--- src/rtl/vga_timing_gen_if.sv ---
// Pin bundle for the VGA timing generator: line-buffer read port, receive-side sync, video out.
// Latency: none (wires only).
// Backpressure: none; master drives video and address every pixel clock, slave never stalls.
interface vga_timing_gen_if #(
    parameter int ADDR_W = 14,
    parameter int DATA_W = 8
);
    logic [ADDR_W-1:0] bram_addr;
    logic [DATA_W-1:0] bram_dout;
    logic              vga_sync;
    logic              vga_sync_en;
    logic [1:0]        mode;
    logic [DATA_W-1:0] vga_r;
    logic [DATA_W-1:0] vga_g;
    logic [DATA_W-1:0] vga_b;
    logic              vga_hs;
    logic              vga_vs;
    logic              vga_visible;
    logic              frame_start;
    logic              locked;

    // Generator side
    modport master (
        output bram_addr,
        input  bram_dout,
        input  vga_sync,
        input  vga_sync_en,
        input  mode,
        output vga_r,
        output vga_g,
        output vga_b,
        output vga_hs,
        output vga_vs,
        output vga_visible,
        output frame_start,
        output locked
    );

    // Line buffer, receive side and display side
    modport slave (
        input  bram_addr,
        output bram_dout,
        output vga_sync,
        output vga_sync_en,
        output mode,
        input  vga_r,
        input  vga_g,
        input  vga_b,
        input  vga_hs,
        input  vga_vs,
        input  vga_visible,
        input  frame_start,
        input  locked
    );
endinterface

--- src/rtl/vga_timing_gen.sv ---
// VGA raster timing with line-buffer fetch, test patterns and lock to a receive-side frame pulse.
// Latency: every video output lags the h/v counters by RD_LAT+2 pixel clocks.
// Backpressure: none; free-running pixel stream, the line buffer is read unconditionally.
module vga_timing_gen #(
    parameter int H_ACTIVE = 640,
    parameter int H_FP     = 16,
    parameter int H_SYNC   = 96,
    parameter int H_BP     = 48,
    parameter int V_ACTIVE = 480,
    parameter int V_FP     = 10,
    parameter int V_SYNC   = 2,
    parameter int V_BP     = 33,
    parameter bit HS_POL   = 1'b0,
    parameter bit VS_POL   = 1'b0,
    parameter int ADDR_W   = 14,
    parameter int DATA_W   = 8,
    parameter int RD_LAT   = 1
) (
    input  logic             clk,
    input  logic             rst_n,
    vga_timing_gen_if.master bus
);
    localparam int H_TOTAL = H_ACTIVE + H_FP + H_SYNC + H_BP;
    localparam int V_TOTAL = V_ACTIVE + V_FP + V_SYNC + V_BP;
    // At least 5 bits so the grid pattern can always look at [4:0]
    localparam int H_W = ($clog2(H_TOTAL + 1) < 5) ? 5 : $clog2(H_TOTAL + 1);
    localparam int V_W = ($clog2(V_TOTAL + 1) < 5) ? 5 : $clog2(V_TOTAL + 1);
    // Control stages that travel alongside the BRAM read; the colour register is the last stage
    localparam int P = RD_LAT + 1;

    localparam logic [H_W-1:0] H_LAST    = H_W'(H_TOTAL - 1);
    localparam logic [H_W-1:0] H_VIS_END = H_W'(H_ACTIVE);
    localparam logic [H_W-1:0] HS_BEG    = H_W'(H_ACTIVE + H_FP);
    localparam logic [H_W-1:0] HS_END    = H_W'(H_ACTIVE + H_FP + H_SYNC);
    localparam logic [V_W-1:0] V_LAST    = V_W'(V_TOTAL - 1);
    localparam logic [V_W-1:0] V_VIS_END = V_W'(V_ACTIVE);
    localparam logic [V_W-1:0] VS_BEG    = V_W'(V_ACTIVE + V_FP);
    localparam logic [V_W-1:0] VS_END    = V_W'(V_ACTIVE + V_FP + V_SYNC);

    typedef struct packed {
        logic       vis;
        logic       hs;
        logic       vs;
        logic       fs;
        logic       grid;
        logic [2:0] bar;
        logic [1:0] mode;
    } ctl_t;

    localparam ctl_t CTL_IDLE = '{vis: 1'b0, hs: ~HS_POL, vs: ~VS_POL, fs: 1'b0,
                                  grid: 1'b0, bar: 3'd0, mode: 2'd0};

    // First h of colour bar k: smallest h with h*8/H_ACTIVE >= k
    function automatic logic [H_W-1:0] bar_edge(input int k);
        return H_W'((k * H_ACTIVE + 7) / 8);
    endfunction

    logic [H_W-1:0] h;
    logic [V_W-1:0] v;
    logic           sync_hit;
    logic           h_end;
    logic           at_end;
    logic           frame_top;
    logic [1:0]     missed;
    logic           locked_q;
    logic [1:0]     mode_q;
    logic [1:0]     mode_cur;
    ctl_t           cur;
    ctl_t           pipe [P];
    ctl_t           tail;
    logic [DATA_W-1:0] r_nxt;
    logic [DATA_W-1:0] g_nxt;
    logic [DATA_W-1:0] b_nxt;

    assign sync_hit  = bus.vga_sync_en & bus.vga_sync;
    assign h_end     = (h == H_LAST);
    assign at_end    = h_end && (v == V_LAST);
    assign frame_top = (h == '0) && (v == '0);
    // Mode only changes at the frame origin, so pixel (0,0) already sees the new value
    assign mode_cur  = frame_top ? bus.mode : mode_q;
    assign tail      = pipe[P-1];
    assign bus.locked = locked_q;

    // Raster counters; an enabled sync pulse reloads the origin over the normal advance
    always_ff @(posedge clk or negedge rst_n) begin
        if (!rst_n) begin
            h <= '0;
            v <= '0;
        end else if (sync_hit) begin
            h <= '0;
            v <= '0;
        end else if (h_end) begin
            h <= '0;
            v <= (v == V_LAST) ? '0 : v + 1'b1;
        end else begin
            h <= h + 1'b1;
        end
    end

    // Lock tracking: aligned pulse lands exactly on the natural wrap; two pulse-less wraps drop lock
    always_ff @(posedge clk or negedge rst_n) begin
        if (!rst_n) begin
            missed   <= 2'd0;
            locked_q <= 1'b0;
        end else begin
            if (sync_hit)
                missed <= 2'd0;
            else if (at_end && (missed != 2'd2))
                missed <= missed + 2'd1;

            if (!bus.vga_sync_en)
                locked_q <= 1'b0;
            else if (sync_hit)
                locked_q <= at_end;
            else if (at_end && (missed != 2'd0))
                locked_q <= 1'b0;
        end
    end

    // Hold the pattern selection for the rest of the frame
    always_ff @(posedge clk or negedge rst_n) begin
        if (!rst_n) mode_q <= 2'd0;
        else        mode_q <= mode_cur;
    end

    // Decode region, pattern inputs and frame marker from the current counters
    always_comb begin
        cur      = CTL_IDLE;
        cur.vis  = (h < H_VIS_END) && (v < V_VIS_END);
        cur.hs   = ((h >= HS_BEG) && (h < HS_END)) ? HS_POL : ~HS_POL;
        cur.vs   = ((v >= VS_BEG) && (v < VS_END)) ? VS_POL : ~VS_POL;
        cur.fs   = frame_top;
        cur.grid = (h[4:0] == 5'd0) || (v[4:0] == 5'd0);
        cur.mode = mode_cur;
        for (int k = 1; k < 8; k++) begin
            if (h >= bar_edge(k)) cur.bar = cur.bar + 3'd1;
        end
    end

    // Issue the line-buffer read and carry control beside it; sync reload never flushes this
    always_ff @(posedge clk or negedge rst_n) begin
        if (!rst_n) begin
            for (int i = 0; i < P; i++) pipe[i] <= CTL_IDLE;
            bus.bram_addr <= '0;
        end else begin
            pipe[0] <= cur;
            for (int i = 1; i < P; i++) pipe[i] <= pipe[i-1];
            bus.bram_addr <= cur.vis ? ADDR_W'(h) : '0;
        end
    end

    // Pixel source select; blanking forces black whatever the mode
    always_comb begin
        r_nxt = '0;
        g_nxt = '0;
        b_nxt = '0;
        if (tail.vis) begin
            case (tail.mode)
                2'd0: begin
                    r_nxt = bus.bram_dout;
                    g_nxt = bus.bram_dout;
                    b_nxt = bus.bram_dout;
                end
                2'd1: begin
                    // white, yellow, cyan, green, magenta, red, blue, black
                    r_nxt = {DATA_W{~tail.bar[1]}};
                    g_nxt = {DATA_W{~tail.bar[2]}};
                    b_nxt = {DATA_W{~tail.bar[0]}};
                end
                2'd2: begin
                    r_nxt = {DATA_W{tail.grid}};
                    g_nxt = {DATA_W{tail.grid}};
                    b_nxt = {DATA_W{tail.grid}};
                end
                default: g_nxt = '1;
            endcase
        end
    end

    // Output register: colour and the delayed syncs leave together
    always_ff @(posedge clk or negedge rst_n) begin
        if (!rst_n) begin
            bus.vga_r       <= '0;
            bus.vga_g       <= '0;
            bus.vga_b       <= '0;
            bus.vga_hs      <= ~HS_POL;
            bus.vga_vs      <= ~VS_POL;
            bus.vga_visible <= 1'b0;
            bus.frame_start <= 1'b0;
        end else begin
            bus.vga_r       <= r_nxt;
            bus.vga_g       <= g_nxt;
            bus.vga_b       <= b_nxt;
            bus.vga_hs      <= tail.hs;
            bus.vga_vs      <= tail.vs;
            bus.vga_visible <= tail.vis;
            bus.frame_start <= tail.fs;
        end
    end
endmodule
--- src/flat_wrapper.sv ---
// flat-port wrapper written by rule: the top's interface ports become plain ports
module vga_timing_gen_flat 
#(
    parameter int H_ACTIVE = 640,
    parameter int H_FP     = 16,
    parameter int H_SYNC   = 96,
    parameter int H_BP     = 48,
    parameter int V_ACTIVE = 480,
    parameter int V_FP     = 10,
    parameter int V_SYNC   = 2,
    parameter int V_BP     = 33,
    parameter bit HS_POL   = 1'b0,
    parameter bit VS_POL   = 1'b0,
    parameter int ADDR_W   = 14,
    parameter int DATA_W   = 8,
    parameter int RD_LAT   = 1
)
  (clk, rst_n, bus_bram_addr, bus_bram_dout, bus_vga_sync, bus_vga_sync_en, bus_mode, bus_vga_r, bus_vga_g, bus_vga_b, bus_vga_hs, bus_vga_vs, bus_vga_visible, bus_frame_start, bus_locked);
  vga_timing_gen_if #(.ADDR_W(ADDR_W), .DATA_W(DATA_W)) bus_i ();
  input  logic clk;
  input  logic rst_n;
  output wire logic [$bits(bus_i.bram_addr)-1:0] bus_bram_addr;
  input wire logic [$bits(bus_i.bram_dout)-1:0] bus_bram_dout;
  input wire logic [$bits(bus_i.vga_sync)-1:0] bus_vga_sync;
  input wire logic [$bits(bus_i.vga_sync_en)-1:0] bus_vga_sync_en;
  input wire logic [$bits(bus_i.mode)-1:0] bus_mode;
  output wire logic [$bits(bus_i.vga_r)-1:0] bus_vga_r;
  output wire logic [$bits(bus_i.vga_g)-1:0] bus_vga_g;
  output wire logic [$bits(bus_i.vga_b)-1:0] bus_vga_b;
  output wire logic [$bits(bus_i.vga_hs)-1:0] bus_vga_hs;
  output wire logic [$bits(bus_i.vga_vs)-1:0] bus_vga_vs;
  output wire logic [$bits(bus_i.vga_visible)-1:0] bus_vga_visible;
  output wire logic [$bits(bus_i.frame_start)-1:0] bus_frame_start;
  output wire logic [$bits(bus_i.locked)-1:0] bus_locked;
  assign bus_bram_addr = bus_i.bram_addr;
  assign bus_i.bram_dout = bus_bram_dout;
  assign bus_i.vga_sync = bus_vga_sync;
  assign bus_i.vga_sync_en = bus_vga_sync_en;
  assign bus_i.mode = bus_mode;
  assign bus_vga_r = bus_i.vga_r;
  assign bus_vga_g = bus_i.vga_g;
  assign bus_vga_b = bus_i.vga_b;
  assign bus_vga_hs = bus_i.vga_hs;
  assign bus_vga_vs = bus_i.vga_vs;
  assign bus_vga_visible = bus_i.vga_visible;
  assign bus_frame_start = bus_i.frame_start;
  assign bus_locked = bus_i.locked;
  vga_timing_gen #(.H_ACTIVE(H_ACTIVE), .H_FP(H_FP), .H_SYNC(H_SYNC), .H_BP(H_BP), .V_ACTIVE(V_ACTIVE), .V_FP(V_FP), .V_SYNC(V_SYNC), .V_BP(V_BP), .HS_POL(HS_POL), .VS_POL(VS_POL), .ADDR_W(ADDR_W), .DATA_W(DATA_W), .RD_LAT(RD_LAT)) u_core (.clk(clk), .rst_n(rst_n), .bus(bus_i));
endmodule
--- config.mk ---
export PLATFORM = asap7
export DESIGN_NAME = vga_timing_gen_flat
export DESIGN_NICKNAME = d
export VERILOG_FILES = /design/src/rtl/vga_timing_gen_if.sv /design/src/rtl/vga_timing_gen.sv /design/src/flat_wrapper.sv
export SDC_FILE = /design/constraint.sdc
export NUM_CORES = 1
export LEC_CHECK = 0
export BUFFER_PORTS_ARGS = -buffer_cell BUFx2_ASAP7_75t_R
export CAP_MARGIN = 40
export CELL_PAD_IN_SITES_DETAIL_PLACEMENT = 0
export CELL_PAD_IN_SITES_GLOBAL_PLACEMENT = 2
export CORE_ASPECT_RATIO = 0.6
export CORE_MARGIN = 2
export CORE_UTILIZATION = 35
export CORNER = WC
export CTS_BUF_LIST = BUFx8_ASAP7_75t_R BUFx16f_ASAP7_75t_R
export DETAILED_ROUTE_END_ITERATION = 7
export PLACE_DENSITY = 0.83
export SLEW_MARGIN = 0
export SYNTH_ARGS = -nofsm -noshare
export SYNTH_HDL_FRONTEND = slang
export SYNTH_SLANG_ARGS = --single-unit
--- constraint.sdc ---
# times in ps, capacitances in fF
create_clock -name clk -period 545 [get_ports clk]
set_input_delay 0 -clock clk [delete_from_list [all_inputs] [get_ports clk]]
set_output_delay 0 -clock clk [all_outputs]
set_load 10 [all_outputs]
* After elaboration in Yosys (flattened, before gate mapping) *
Cells that the tools add are included.

word-level totals
  bits in registers = 85
  output and inout port bits = 43
  word-level logic and storage cells = 101
  input port bits = 14

operators by class
  reductions and logical operators = 16
  add/sub/neg operators = 9
  multiplexer cells = 27
  magnitude comparators = 13
  equality and inequality tests = 6
  bitwise logic cells = 4

operators by type and width
  operator                 number
  $pmux W8 S3              3
  $mux W10                 6
  $ge A10 B9 Y1 const B    4
  $mux W8                  3
  $add A10 B1 Y10 const B  2
  $eq A10 B10 Y1 const B   2
  $ge A10 B10 Y1 const B   2
  $ge A10 B8 Y1 const B    2
  $logic_not A10 Y1        2
  $lt A10 B10 Y1 const B   2
  $lt A10 B9 Y1 const B    2
  $mux W3                  6
  $add A3 B1 Y3 const B    5
  $ge A10 B7 Y1 const B    1
  $logic_not A5 Y1         2
  $logic_and A1 B1 Y1      7
  $mux W1                  6
  $mux W2                  3
  $reduce_bool A2 Y1       3
  $ne A3 B1 Y1 const B     1
  $not A1 Y1               3
  $add A1 B1 Y2 const B    1
  $add A2 B1 Y2 const B    1
  $eq A2 B1 Y1 const B     1
  other kinds (5)          5

* Longest topological paths before layout *
Gate-level depths: netlist (run 1).

  word-level depth = 14
  mapped depth = 7
  mapped depth without buffers = 4

* Least setup slack after synthesis (run 1) *
Ideal clock, no wire load.

  kind = flip-flop to flip-flop
  from = register u_core.h[0]
  to = register u_core.v[0]
  arrival = 446.6 ps
  slack = 61.2 ps
  data required time = 507.8 ps
  library setup time = 37.2 ps
  cell stages (with the launch flop) = 8
  clock period less this slack = 483.8 ps
  buffers on the path = 3
  path through = DFFASRHQNx1 BUFx6f OR5x2 OR5x1 BUFx6f BUFx12f OR3x1 AOI21x1

on the way
  word-level cells in the longest chain between the ends = 2

RTL lines
  element                              RTL line              text
  start: declaration                   vga_timing_gen.sv:58  logic [H_W-1:0] h;
  start signal: assignment             vga_timing_gen.sv:96  h <= h + 1'b1;
  $eq A10 B10 Y1                       vga_timing_gen.sv:76  assign h_end = (h == H_LAST);
  $reduce_bool A2 Y1 (no source line)  -
  end signal: assignment               vga_timing_gen.sv:94  v <= (v == V_LAST) ? '0 : v + 1'b1;
  end: declaration                     vga_timing_gen.sv:59  logic [V_W-1:0] v;

Every way passes these cells.
A chain may end at the register's enable or synchronous reset.

* Worst setup path in the final report (run 1) *
  from = register u_core.h[3]
  to = register u_core.v[6]

The elaborated chain is that of the path after synthesis.

==> metrics.md, run 1 <==
| Metric | Value |
|---|---|
| Worst path depth | 5 |
| Iteration-0 DRC Markers | 71 |
| Crit-path max FO | 13 |
| WL/cell | 1.75 um |
| Post-CTS resize count | 0 |
| Syn Area/Cell | 0.151 um2 |
| CTS root buf | BUFx8 |
| Pre-antenna DRT Iters | 2 |
| Design area | 66.4 um2 |
| Vias | 3552 |
| Final Slew Violations | 0 |
| Final min period | 488 ps |
| Core box area | 152 um2 |
| Fillers | 802 |
| Slowest stage delay, CP | 116 ps |
| Register bit total from synthesis | 81 |
| Final GP Congestion | 0.540 |
| Synth top area share | 55.9% |
| Area contributors post-synth | DFFASRHQNx1, INVx1, OA21x2 |
| R2R Setup Slk | 57 ps |
| Number of port buffers | 52 |
| CTS tree | built |
| Count of cell types in the netlist | 35 |
| Syn Inst Count | 363 |
| CTS sink cnt | 81 |
| Worst r2r dst | u_core.v[6] |
| Clk_skew | 4.78 ps |
| Area of the multi-input gates | 18.5 um2 |
| Arrival @ worst endpoint | 531 ps |
| Layout Nets | 528 |
| DRC Markers | 0 |
| Routed WL | 1030 um |
| Final Core Density | 43.7% |
| Mapped cell area | 55.0 um2 |
| Synth area leader | DFFASRHQNx1 |
| Critical R2R Launch | u_core.h[3] |
| Pin count of the biggest net entering global routing | 32 |
| Hpwl dp | 775 um |
| Final hold vios | 0 |
| Vias in the first global route | 3336 |
| WS Path Type | flop to flop |
| Worst min-delay path class | primary input to asynchronous set/reset pin |
| Non-filler cells, final | 589 |
| Antenna diode count | 0 |
| Worst-path clk slew | 25 ps |
| H-tree levels | 3 |
| Pwr dens | 7220 mW/mm2 |
| CP Data Required Time | 589 ps |
| RSZ-0062 raised after global routing | false |
| Row count | 35 |
| Final setup violation count | 0 |
| Tot GR Track Use | 4.60% |
| Commonest non-fill, non-tap cell in the layout | BUFx2 |
| Commonest cells after routing, fill and taps aside | BUFx2, DFFASRHQNx1, TIEHIx1, INVx1, OA21x2 |
| Final period util | 89.5% |
| Top delay family on crit path | simple AND/OR/NAND/NOR gates |
| Pleak | 651 nW |
| Slowest cell on the critical path | DFFASRHQNx1 |
| Worst IR Drop VDD | 5.58 mV |
| Buffers & Inverters on Critical Path | 1 |
| First-pass GRT wire length | 1690 um |
| Initial Util | 36.1% |
| Die height | 13.7 um |
| Yosys warns | 1 |
| Final ANT Viol Nets | 0 |
| # IOs | 57 |
| Worst skew pair latency | 77 ps |
| Total negative slack | 0 ps |
| Inst Count DP | 553 |
| Clk buf depth | 2 |
| Crit end category | flop |
| Max Clk Rate | 2050 MHz |
| Outcome | finished, final reports clean |
| Layout cell share with drive strength beyond 1 | 30.8% |
| Register area | 30.7 um2 |
| Cts bufs inserted | 9 |
| Max Cap Viol | 0 |
| Total congestion overflow | 0 |
| Die Footprint | 277 um2 |
| R2R cell count | 5 |
| Sequential-to-total area share from yosys stat | 55.9% |
| Worst setup SP type | flop |
| Relative slew slack | 22.9% |
| Layout area overhead | 20.8% |
| Cell Chain, Critical Path | OR5x2, OR5x1, BUFx2, OR3x1, AOI211x1 |
| Die X-Extent | 20.2 um |
| Worst-margin pin slew | 247 ps |
| Via-to-Cell Ratio | 6.03 |
| Placement Cell Area | 62.8 um2 |
==> metal layers <==
metal	wire (um)	global-route usage, %
M2	457	11.3
M3	459	8.15
M4	80	1.83
M5	29	1.25
M6	5	0.240
M7	0	0
==> flip-flops by register name (all words and copies together) (netlist names), 8 cells and up <==
register and flops:
u_core.bus.vga_b 8, u_core.v 10, u_core.h 10, u_core.pipe 18, u_core.bus.vga_g 8, u_core.bus.bram_addr 10
u_core.bus.vga_r 8
==> power breakdown <==
part	internal, mW	total (mW)	leakage, nW	switching (mW)
Clock	0.0486	0.0987	38.5	0.0501
Combinational	0.0701	0.210	425	0.139
Sequential	0.156	0.171	187	0.0143
==> worst reg2reg max path: cells and delay by family (launching register included) <==
kind	cells	stage delay, ps
flops	1	116
compound gates	1	23
buf+inv	1	65
simple gates	3	251
==> cells in the mapped netlist <==
library cell	count
AND2x2	9
AND3x1	27
AND3x2	2
AND4x1	5
AND4x2	1
AND5x1	7
AND5x2	1
AO21x1	14
AO32x1	1
AOI211x1	2
AOI21x1	2
BUFx12f	1
BUFx2	19
BUFx4f	3
BUFx6f	4
DFFASRHQNx1	81
INVx1	70
MAJx2	1
NAND2x1	12
NAND3x1	3
NOR2x1	19
OA211x2	5
OA21x2	30
OAI21x1	6
OAI22x1	1
OR2x2	5
OR3x1	12
OR4x1	6
OR4x2	1
OR5x1	5
OR5x2	2
TIEHIx1	1
TIELOx1	1
XNOR2x2	3
XOR2x2	1
==> cell type report <==
cell class,instances,share of cell area (%)
Sequential cell,81,46.3
Multi-Input combinational cell,183,27.9
Timing Repair Buffer,84,9.31
Tie cell,85,5.60
Inverter,70,4.61
Tap cell,70,3.07
Clock buffer,9,2.37
Clock inverter,7,0.857
==> cells by family (layout without fill, tap and decap cells) <==
kind of cell / count (synthesis) / count (layout) / synth area share, %
XOR/XNOR: 4 / 4 / 1.17
AO/OA/AOI/OAI: 61 / 61 / 11.7
flip-flops: 81 / 81 / 55.9
other: 2 / 85 / 0.159
buffers and inverters: 97 / 170 / 10.3
adder cells (fa/ha/maj): 1 / 1 / 0.239
AND/OR/NAND/NOR: 117 / 117 / 20.6
==> stage by stage <==
step                hold WS, ps  setup slack, ps  total power, mW
floorplan                 -42.8             61.2            0.344
global placement           31.4             64.8            0.384
detailed placement         33.0             60.3            0.384
CTS                        5.28             58.8            0.484
global route               7.41             35.1            0.497
finish                     5.84             57.3            0.479
==> worst max path at each step <==
stage,to,slack [ps],start
2_1_floorplan,u_core.v[0],61,u_core.h[0]
3_5_place_dp,u_core.v[6],60,u_core.h[3]
4_1_cts,u_core.v[6],59,u_core.h[3]
5_1_grt,u_core.v[6],35,u_core.h[3]
6_report,u_core.v[6],57,u_core.h[3]
3_3_place_gp,u_core.v[6],65,u_core.h[3]
==> what timing repair did <==
item                       4_1_cts  5_1_grt
hold endpoints to repair        60        0
setup buffers                    0        0
hold buffers                    20        0
setup endpoints to repair        0        0
Note: power is estimated with default switching activity, not from simulation.
==> run 2, diff against run 1 <==
--- a/config.mk
+++ b/config.mk
@@ -11,11 +11,11 @@
 export CELL_PAD_IN_SITES_GLOBAL_PLACEMENT = 2
 export CORE_ASPECT_RATIO = 0.6
 export CORE_MARGIN = 2
-export CORE_UTILIZATION = 35
+export CORE_UTILIZATION = 40
 export CORNER = WC
 export CTS_BUF_LIST = BUFx8_ASAP7_75t_R BUFx16f_ASAP7_75t_R
 export DETAILED_ROUTE_END_ITERATION = 7
-export PLACE_DENSITY = 0.83
+export PLACE_DENSITY = 0.92
 export SLEW_MARGIN = 0
 export SYNTH_ARGS = -nofsm -noshare
 export SYNTH_HDL_FRONTEND = slang
==> run 2 against run 1 <==
Compared with the run above: clock power is 4% higher; first-iteration DRC count grew 77%; combinational power about the same; die area down 9.5%.
==> metrics.md, run 2 (synthesized netlist as in run 1, its figures left out) <==
| Metric | Value |
|---|---|
| Outcome | finished, final reports clean |
| Int Pwr | 0.276 mW |
| Commonest non-fill, non-tap cell in the layout | BUFx2 |
| Final setup violation count | 0 |
| P_sw | 0.207 mW |
| Register area | 30.7 um2 |
| Tot GR Track Use | 5.26% |
| Area of the multi-input gates | 18.5 um2 |
| Crit-path max FO | 12 |
| Postcts setup bufs | 0 |
| Non-filler cells, final | 586 |
| WL/cell | 1.80 um |
| Final min period | 488 ps |
| Inst Count DP | 548 |
| Number of port buffers | 52 |
| Worst-path clk slew | 26 ps |
| Layout Nets | 529 |
| Worst skew pair latency | 79 ps |
| Routed WL | 1060 um |
| Worst min-delay path class | primary input to flop |
| RSZ-0062 raised after global routing | false |
| Total negative slack | 0 ps |
| Seq pwr share | 35.4% |
| Core box area | 134 um2 |
| Pleak | 655 nW |
| Vias | 3681 |
| Antenna diode count | 0 |
| Via-to-Cell Ratio | 6.28 |
| Max Cap Viol | 0 |
| Arrival @ worst endpoint | 532 ps |
| Initial Util | 40.9% |
| Final Slew Violations | 0 |
| Final period util | 89.5% |
| Die X-Extent | 19.1 um |
| Die Footprint | 250 um2 |
| Clock power frac | 21.2% |
| Sw Share | 42.8% |
| Final GP Congestion | 0.543 |
| Iteration-0 DRC Markers | 126 |
| CTS root buf | BUFx8 |
| Largest reg by FF count | u_core.pipe |
| Worst IR Drop VDD | 3.82 mV |
| Row count | 33 |
| CTS sink cnt | 81 |
| Worst setup SP type | flop |
| Commonest cells after routing, fill and taps aside | BUFx2, DFFASRHQNx1, TIEHIx1, INVx1, OA21x2 |
| H-tree levels | 3 |
| Hpwl dp | 775 um |
| Vias in the first global route | 3444 |
| WS Path Type | flop to flop |
| Hold buffer count at cts | 22 |
| Final ANT Viol Nets | 0 |
| CP Data Required Time | 590 ps |
| R2R Setup Slk | 57 ps |
| Layout cell share with drive strength beyond 1 | 31.2% |
| # IOs | 57 |
| Pin count of the biggest net entering global routing | 41 |
| Layout area overhead | 21.3% |
| Max FFs per register | 18 |
| Relative slew slack | 22.6% |
| Crit end category | flop |
| Clk_skew | 6.44 ps |
| Clk buf depth | 2 |
| Worst-margin pin slew | 248 ps |
| DRC Markers | 0 |
| Die height | 13.1 um |
| Max Clk Rate | 2050 MHz |
| Comb pwr share | 43.5% |
| Fillers | 701 |
| Total congestion overflow | 0 |
| Pwr dens | 7260 mW/mm2 |
| CTS tree | built |
| Cts bufs inserted | 9 |
| Pre-antenna DRT Iters | 3 |
| Final hold vios | 0 |
| First-pass GRT wire length | 1690 um |
-- run 2: routing by layer --
layer	wire (um)	GRT usage, %
M6	0	0
M5	40	1.33
M3	475	9.79
M7	0	0
M4	95	2.01
M2	445	12.6
-- run 2: cell type report --
class	count	share of cell area [%]
inverters	70	4.59
multi-input cells	183	27.8
tie cells	85	5.57
clock inverters	7	1.31
repair buffers	85	9.44
well taps	66	2.89
flip-flops and latches	81	46.0
clock buffers	9	2.36
-- run 2: path summary, 6_finish.rpt --
check                           startpoint             endpoint  cells after the start
setup reg to reg               u_core.h[3]          u_core.v[6]                      5
hold reg to reg            u_core.pipe[17]       u_core.pipe[7]                      1
max in group asynchronous            rst_n          u_core.h[1]                      5
setup / recovery               u_core.h[3]          u_core.v[6]                      5
hold / removal                bus_vga_sync          u_core.v[0]                      4
min in group asynchronous            rst_n  u_core.bus.vga_b[0]                      5
-- run 2: critical path, stage by stage (launching register included) --
cell	delay, ps
DFFASRHQNx1	118
OR5x2	105
OR5x1	89
BUFx2	64
OR3x1	56
AOI211x1	23
-- run 2: metrics by stage --
stage          total power, mW  worst slack [ps]  util (%)  hold slack, ps  cell area, um2
6_report                 0.484              57.4      49.7            2.53            66.7
5_1_grt                  0.502              46.0      49.7            4.02            66.7
4_1_cts                  0.488              56.5      49.7            2.55            66.7
3_5_place_dp             0.385              58.8      46.6            41.3            62.6
3_3_place_gp             0.383              67.5      46.6            41.0            62.6
2_1_floorplan            0.344              61.2         -           -42.8            58.6
-- run 2: power by group through the flow --
stage	clock network (mW)	logic (mW)	registers [mW]
6_report	0.103	0.210	0.171
5_1_grt	0.109	0.219	0.173
4_1_cts	0.104	0.213	0.171
3_5_place_dp	0	0.210	0.174
3_3_place_gp	0	0.210	0.174
2_1_floorplan	0	0.175	0.169
==> run 3, diff against run 2 <==
--- a/config.mk
+++ b/config.mk
@@ -10,12 +10,13 @@
 export CELL_PAD_IN_SITES_DETAIL_PLACEMENT = 0
 export CELL_PAD_IN_SITES_GLOBAL_PLACEMENT = 2
 export CORE_ASPECT_RATIO = 0.6
-export CORE_MARGIN = 2
+export CORE_MARGIN = 3
 export CORE_UTILIZATION = 40
 export CORNER = WC
 export CTS_BUF_LIST = BUFx8_ASAP7_75t_R BUFx16f_ASAP7_75t_R
 export DETAILED_ROUTE_END_ITERATION = 7
 export PLACE_DENSITY = 0.92
+export REMOVE_ABC_BUFFERS = 1
 export SLEW_MARGIN = 0
 export SYNTH_ARGS = -nofsm -noshare
 export SYNTH_HDL_FRONTEND = slang
==> run 3 against run 2 <==
Compared with the run above: non-clock buffer count unchanged; cell count decreased by 0.34%; critical path type unchanged; critical path depth unchanged; clock skew decreased by 2.0 ps; sequential share of layout area increased by 0.15 points; largest cell class unchanged; sequential cell count unchanged; combinational power about the same.
==> metrics.md, run 3 (synthesized netlist as in run 1, its figures left out) <==
| Metric | Value |
|---|---|
| Commonest cells after routing, fill and taps aside | BUFx2, DFFASRHQNx1, TIEHIx1, INVx1, OA21x2 |
| H-tree levels | 3 |
| Initial Util | 42.2% |
| Sw Share | 42.4% |
| First-pass GRT wire length | 1690 um |
| Crit-path max FO | 13 |
| Cts bufs inserted | 9 |
| Relative slew slack | 21.2% |
| WS Path Type | flop to flop |
| Die Footprint | 319 um2 |
| Vias in the first global route | 3246 |
| Final GP Congestion | 0.527 |
| P_sw | 0.207 mW |
| Worst-margin pin slew | 252 ps |
| Final min period | 465 ps |
| DRC Markers | 0 |
| Fillers | 708 |
| Worst setup SP type | flop |
| Register area | 30.7 um2 |
| Arrival @ worst endpoint | 510 ps |
| Crit end category | flop |
| Row count | 32 |
| Comb pwr share | 43.2% |
| DR WL M4 | 97 um |
| Tot GR Track Use | 4.08% |
| Pin count of the biggest net entering global routing | 37 |
| Final period util | 85.4% |
| Hpwl dp | 787 um |
| Layout cell share with drive strength beyond 1 | 31.2% |
| Seq pwr share | 34.8% |
| Vias | 3656 |
| Pwr dens | 7360 mW/mm2 |
| Postcts setup bufs | 0 |
| Max Cap Viol | 0 |
| Final Slew Violations | 0 |
| Max FFs per register | 18 |
| Via-to-Cell Ratio | 6.26 |
| Total negative slack | 0 ps |
| Final setup violation count | 0 |
| RSZ-0062 raised after global routing | false |
| Pleak | 657 nW |
| Layout area overhead | 20.9% |
| Int Pwr | 0.281 mW |
| M3 wire length | 457 um |
| Worst IR Drop VDD | 3.94 mV |
| CTS tree | built |
| Post-CTS resize count | 0 |
| CTS sink cnt | 81 |
| Final hold vios | 0 |
| Layout Nets | 529 |
| Area of the multi-input gates | 18.5 um2 |
| Worst min-delay path class | primary input to flop |
| Clk buf depth | 2 |
| Commonest non-fill, non-tap cell in the layout | BUFx2 |
| Die height | 15.1 um |
| WL M2 | 480 um |
| Final ANT Viol Nets | 0 |
| Core box area | 130 um2 |
| Outcome | finished, final reports clean |
| Number of port buffers | 52 |
| Largest reg by FF count | u_core.pipe |
| CTS root buf | BUFx8 |
| Worst-path clk slew | 27 ps |
| Clock power frac | 22.0% |
| CP Data Required Time | 590 ps |
| Iteration-0 DRC Markers | 97 |
| Clk_skew | 4.48 ps |
| Max Clk Rate | 2150 MHz |
| # IOs | 57 |
| Routed WL | 1070 um |
| Worst skew pair latency | 77 ps |
| Total congestion overflow | 0 |
| WL/cell | 1.83 um |
| Pre-antenna DRT Iters | 3 |
| Antenna diode count | 0 |
| Die X-Extent | 21.1 um |
| Highest Signal Layer | M5 |
| Final hold slack | 3.29 ps |
-- run 3: cell types whose count changed in the layout (fill, tap and decap cells not counted), sizes merged --
| cell | change |
|---|---|
| BUF | +1 |
| CKINVDC | -1 |
-- run 3: path summary, 6_finish.rpt --
path / slack (ps) / cells past startpoint / end / start
max: 80 / 5 / u_core.v[6] / u_core.h[0]
min: 3 / 4 / u_core.v[0] / bus_vga_sync
max reg2reg: 80 / 5 / u_core.v[6] / u_core.h[0]
min reg2reg: 64 / 1 / u_core.bus.vga_hs / u_core.pipe[8]
max in group asynchronous: 358 / 5 / u_core.pipe[19] / rst_n
min in group asynchronous: 4 / 4 / u_core.pipe[14] / rst_n
-- run 3: area by class of cell --
class,count,share of cell area [%]
Sequential cell,81,46.2
Multi-Input combinational cell,183,27.9
Timing Repair Buffer,85,9.37
Tie cell,85,5.59
Inverter,70,4.61
Tap cell,64,2.81
Clock buffer,10,2.63
Clock inverter,6,0.921
-- run 3: timing repair --
item,in CTS,in global routing
hold endpoints to repair,83,0
endpoints found under the setup margin,0,0
hold buffers,21,0
-- run 3: metal layers --
metal,GRT usage (%),vias to the layer above
M1,-,1399
M2,10.2,2034
M3,6.96,191
M4,1.75,32
M5,1.06,0
M6,0,0
M7,0,-
-- run 3: critical path, cell delays in order, from the launching register on --
cell and delay, ps:
DFFASRHQNx1 93, OR5x2 106, OR5x1 89, BUFx2 65, OR3x1 56, AOI211x1 22
-- run 3: metrics by stage --
| step | util [%] | total power [mW] | instance area [um2] | setup slack (ps) | std cells |
|---|---|---|---|---|---|
| 4_1_cts | 51.1 | 0.494 | 66.5 | 83.4 | 584 |
| 5_1_grt | 51.1 | 0.507 | 66.5 | 68.0 | 584 |
| 3_3_place_gp | 48.1 | 0.385 | 62.6 | 86.8 | 547 |
| 2_1_floorplan | - | 0.339 | 56.0 | -18.0 | 419 |
| 6_report | 51.1 | 0.489 | 66.5 | 79.7 | 584 |
| 3_5_place_dp | 48.1 | 0.385 | 62.6 | 85.5 | 547 |
-- run 3: power by group through the flow --
stage,Combinational (mW),Clock (mW),Sequential (mW)
2_1_floorplan,0.165,0,0.175
3_3_place_gp,0.212,0,0.173
3_5_place_dp,0.212,0,0.173
4_1_cts,0.214,0.109,0.170
5_1_grt,0.221,0.114,0.172
6_report,0.211,0.107,0.170
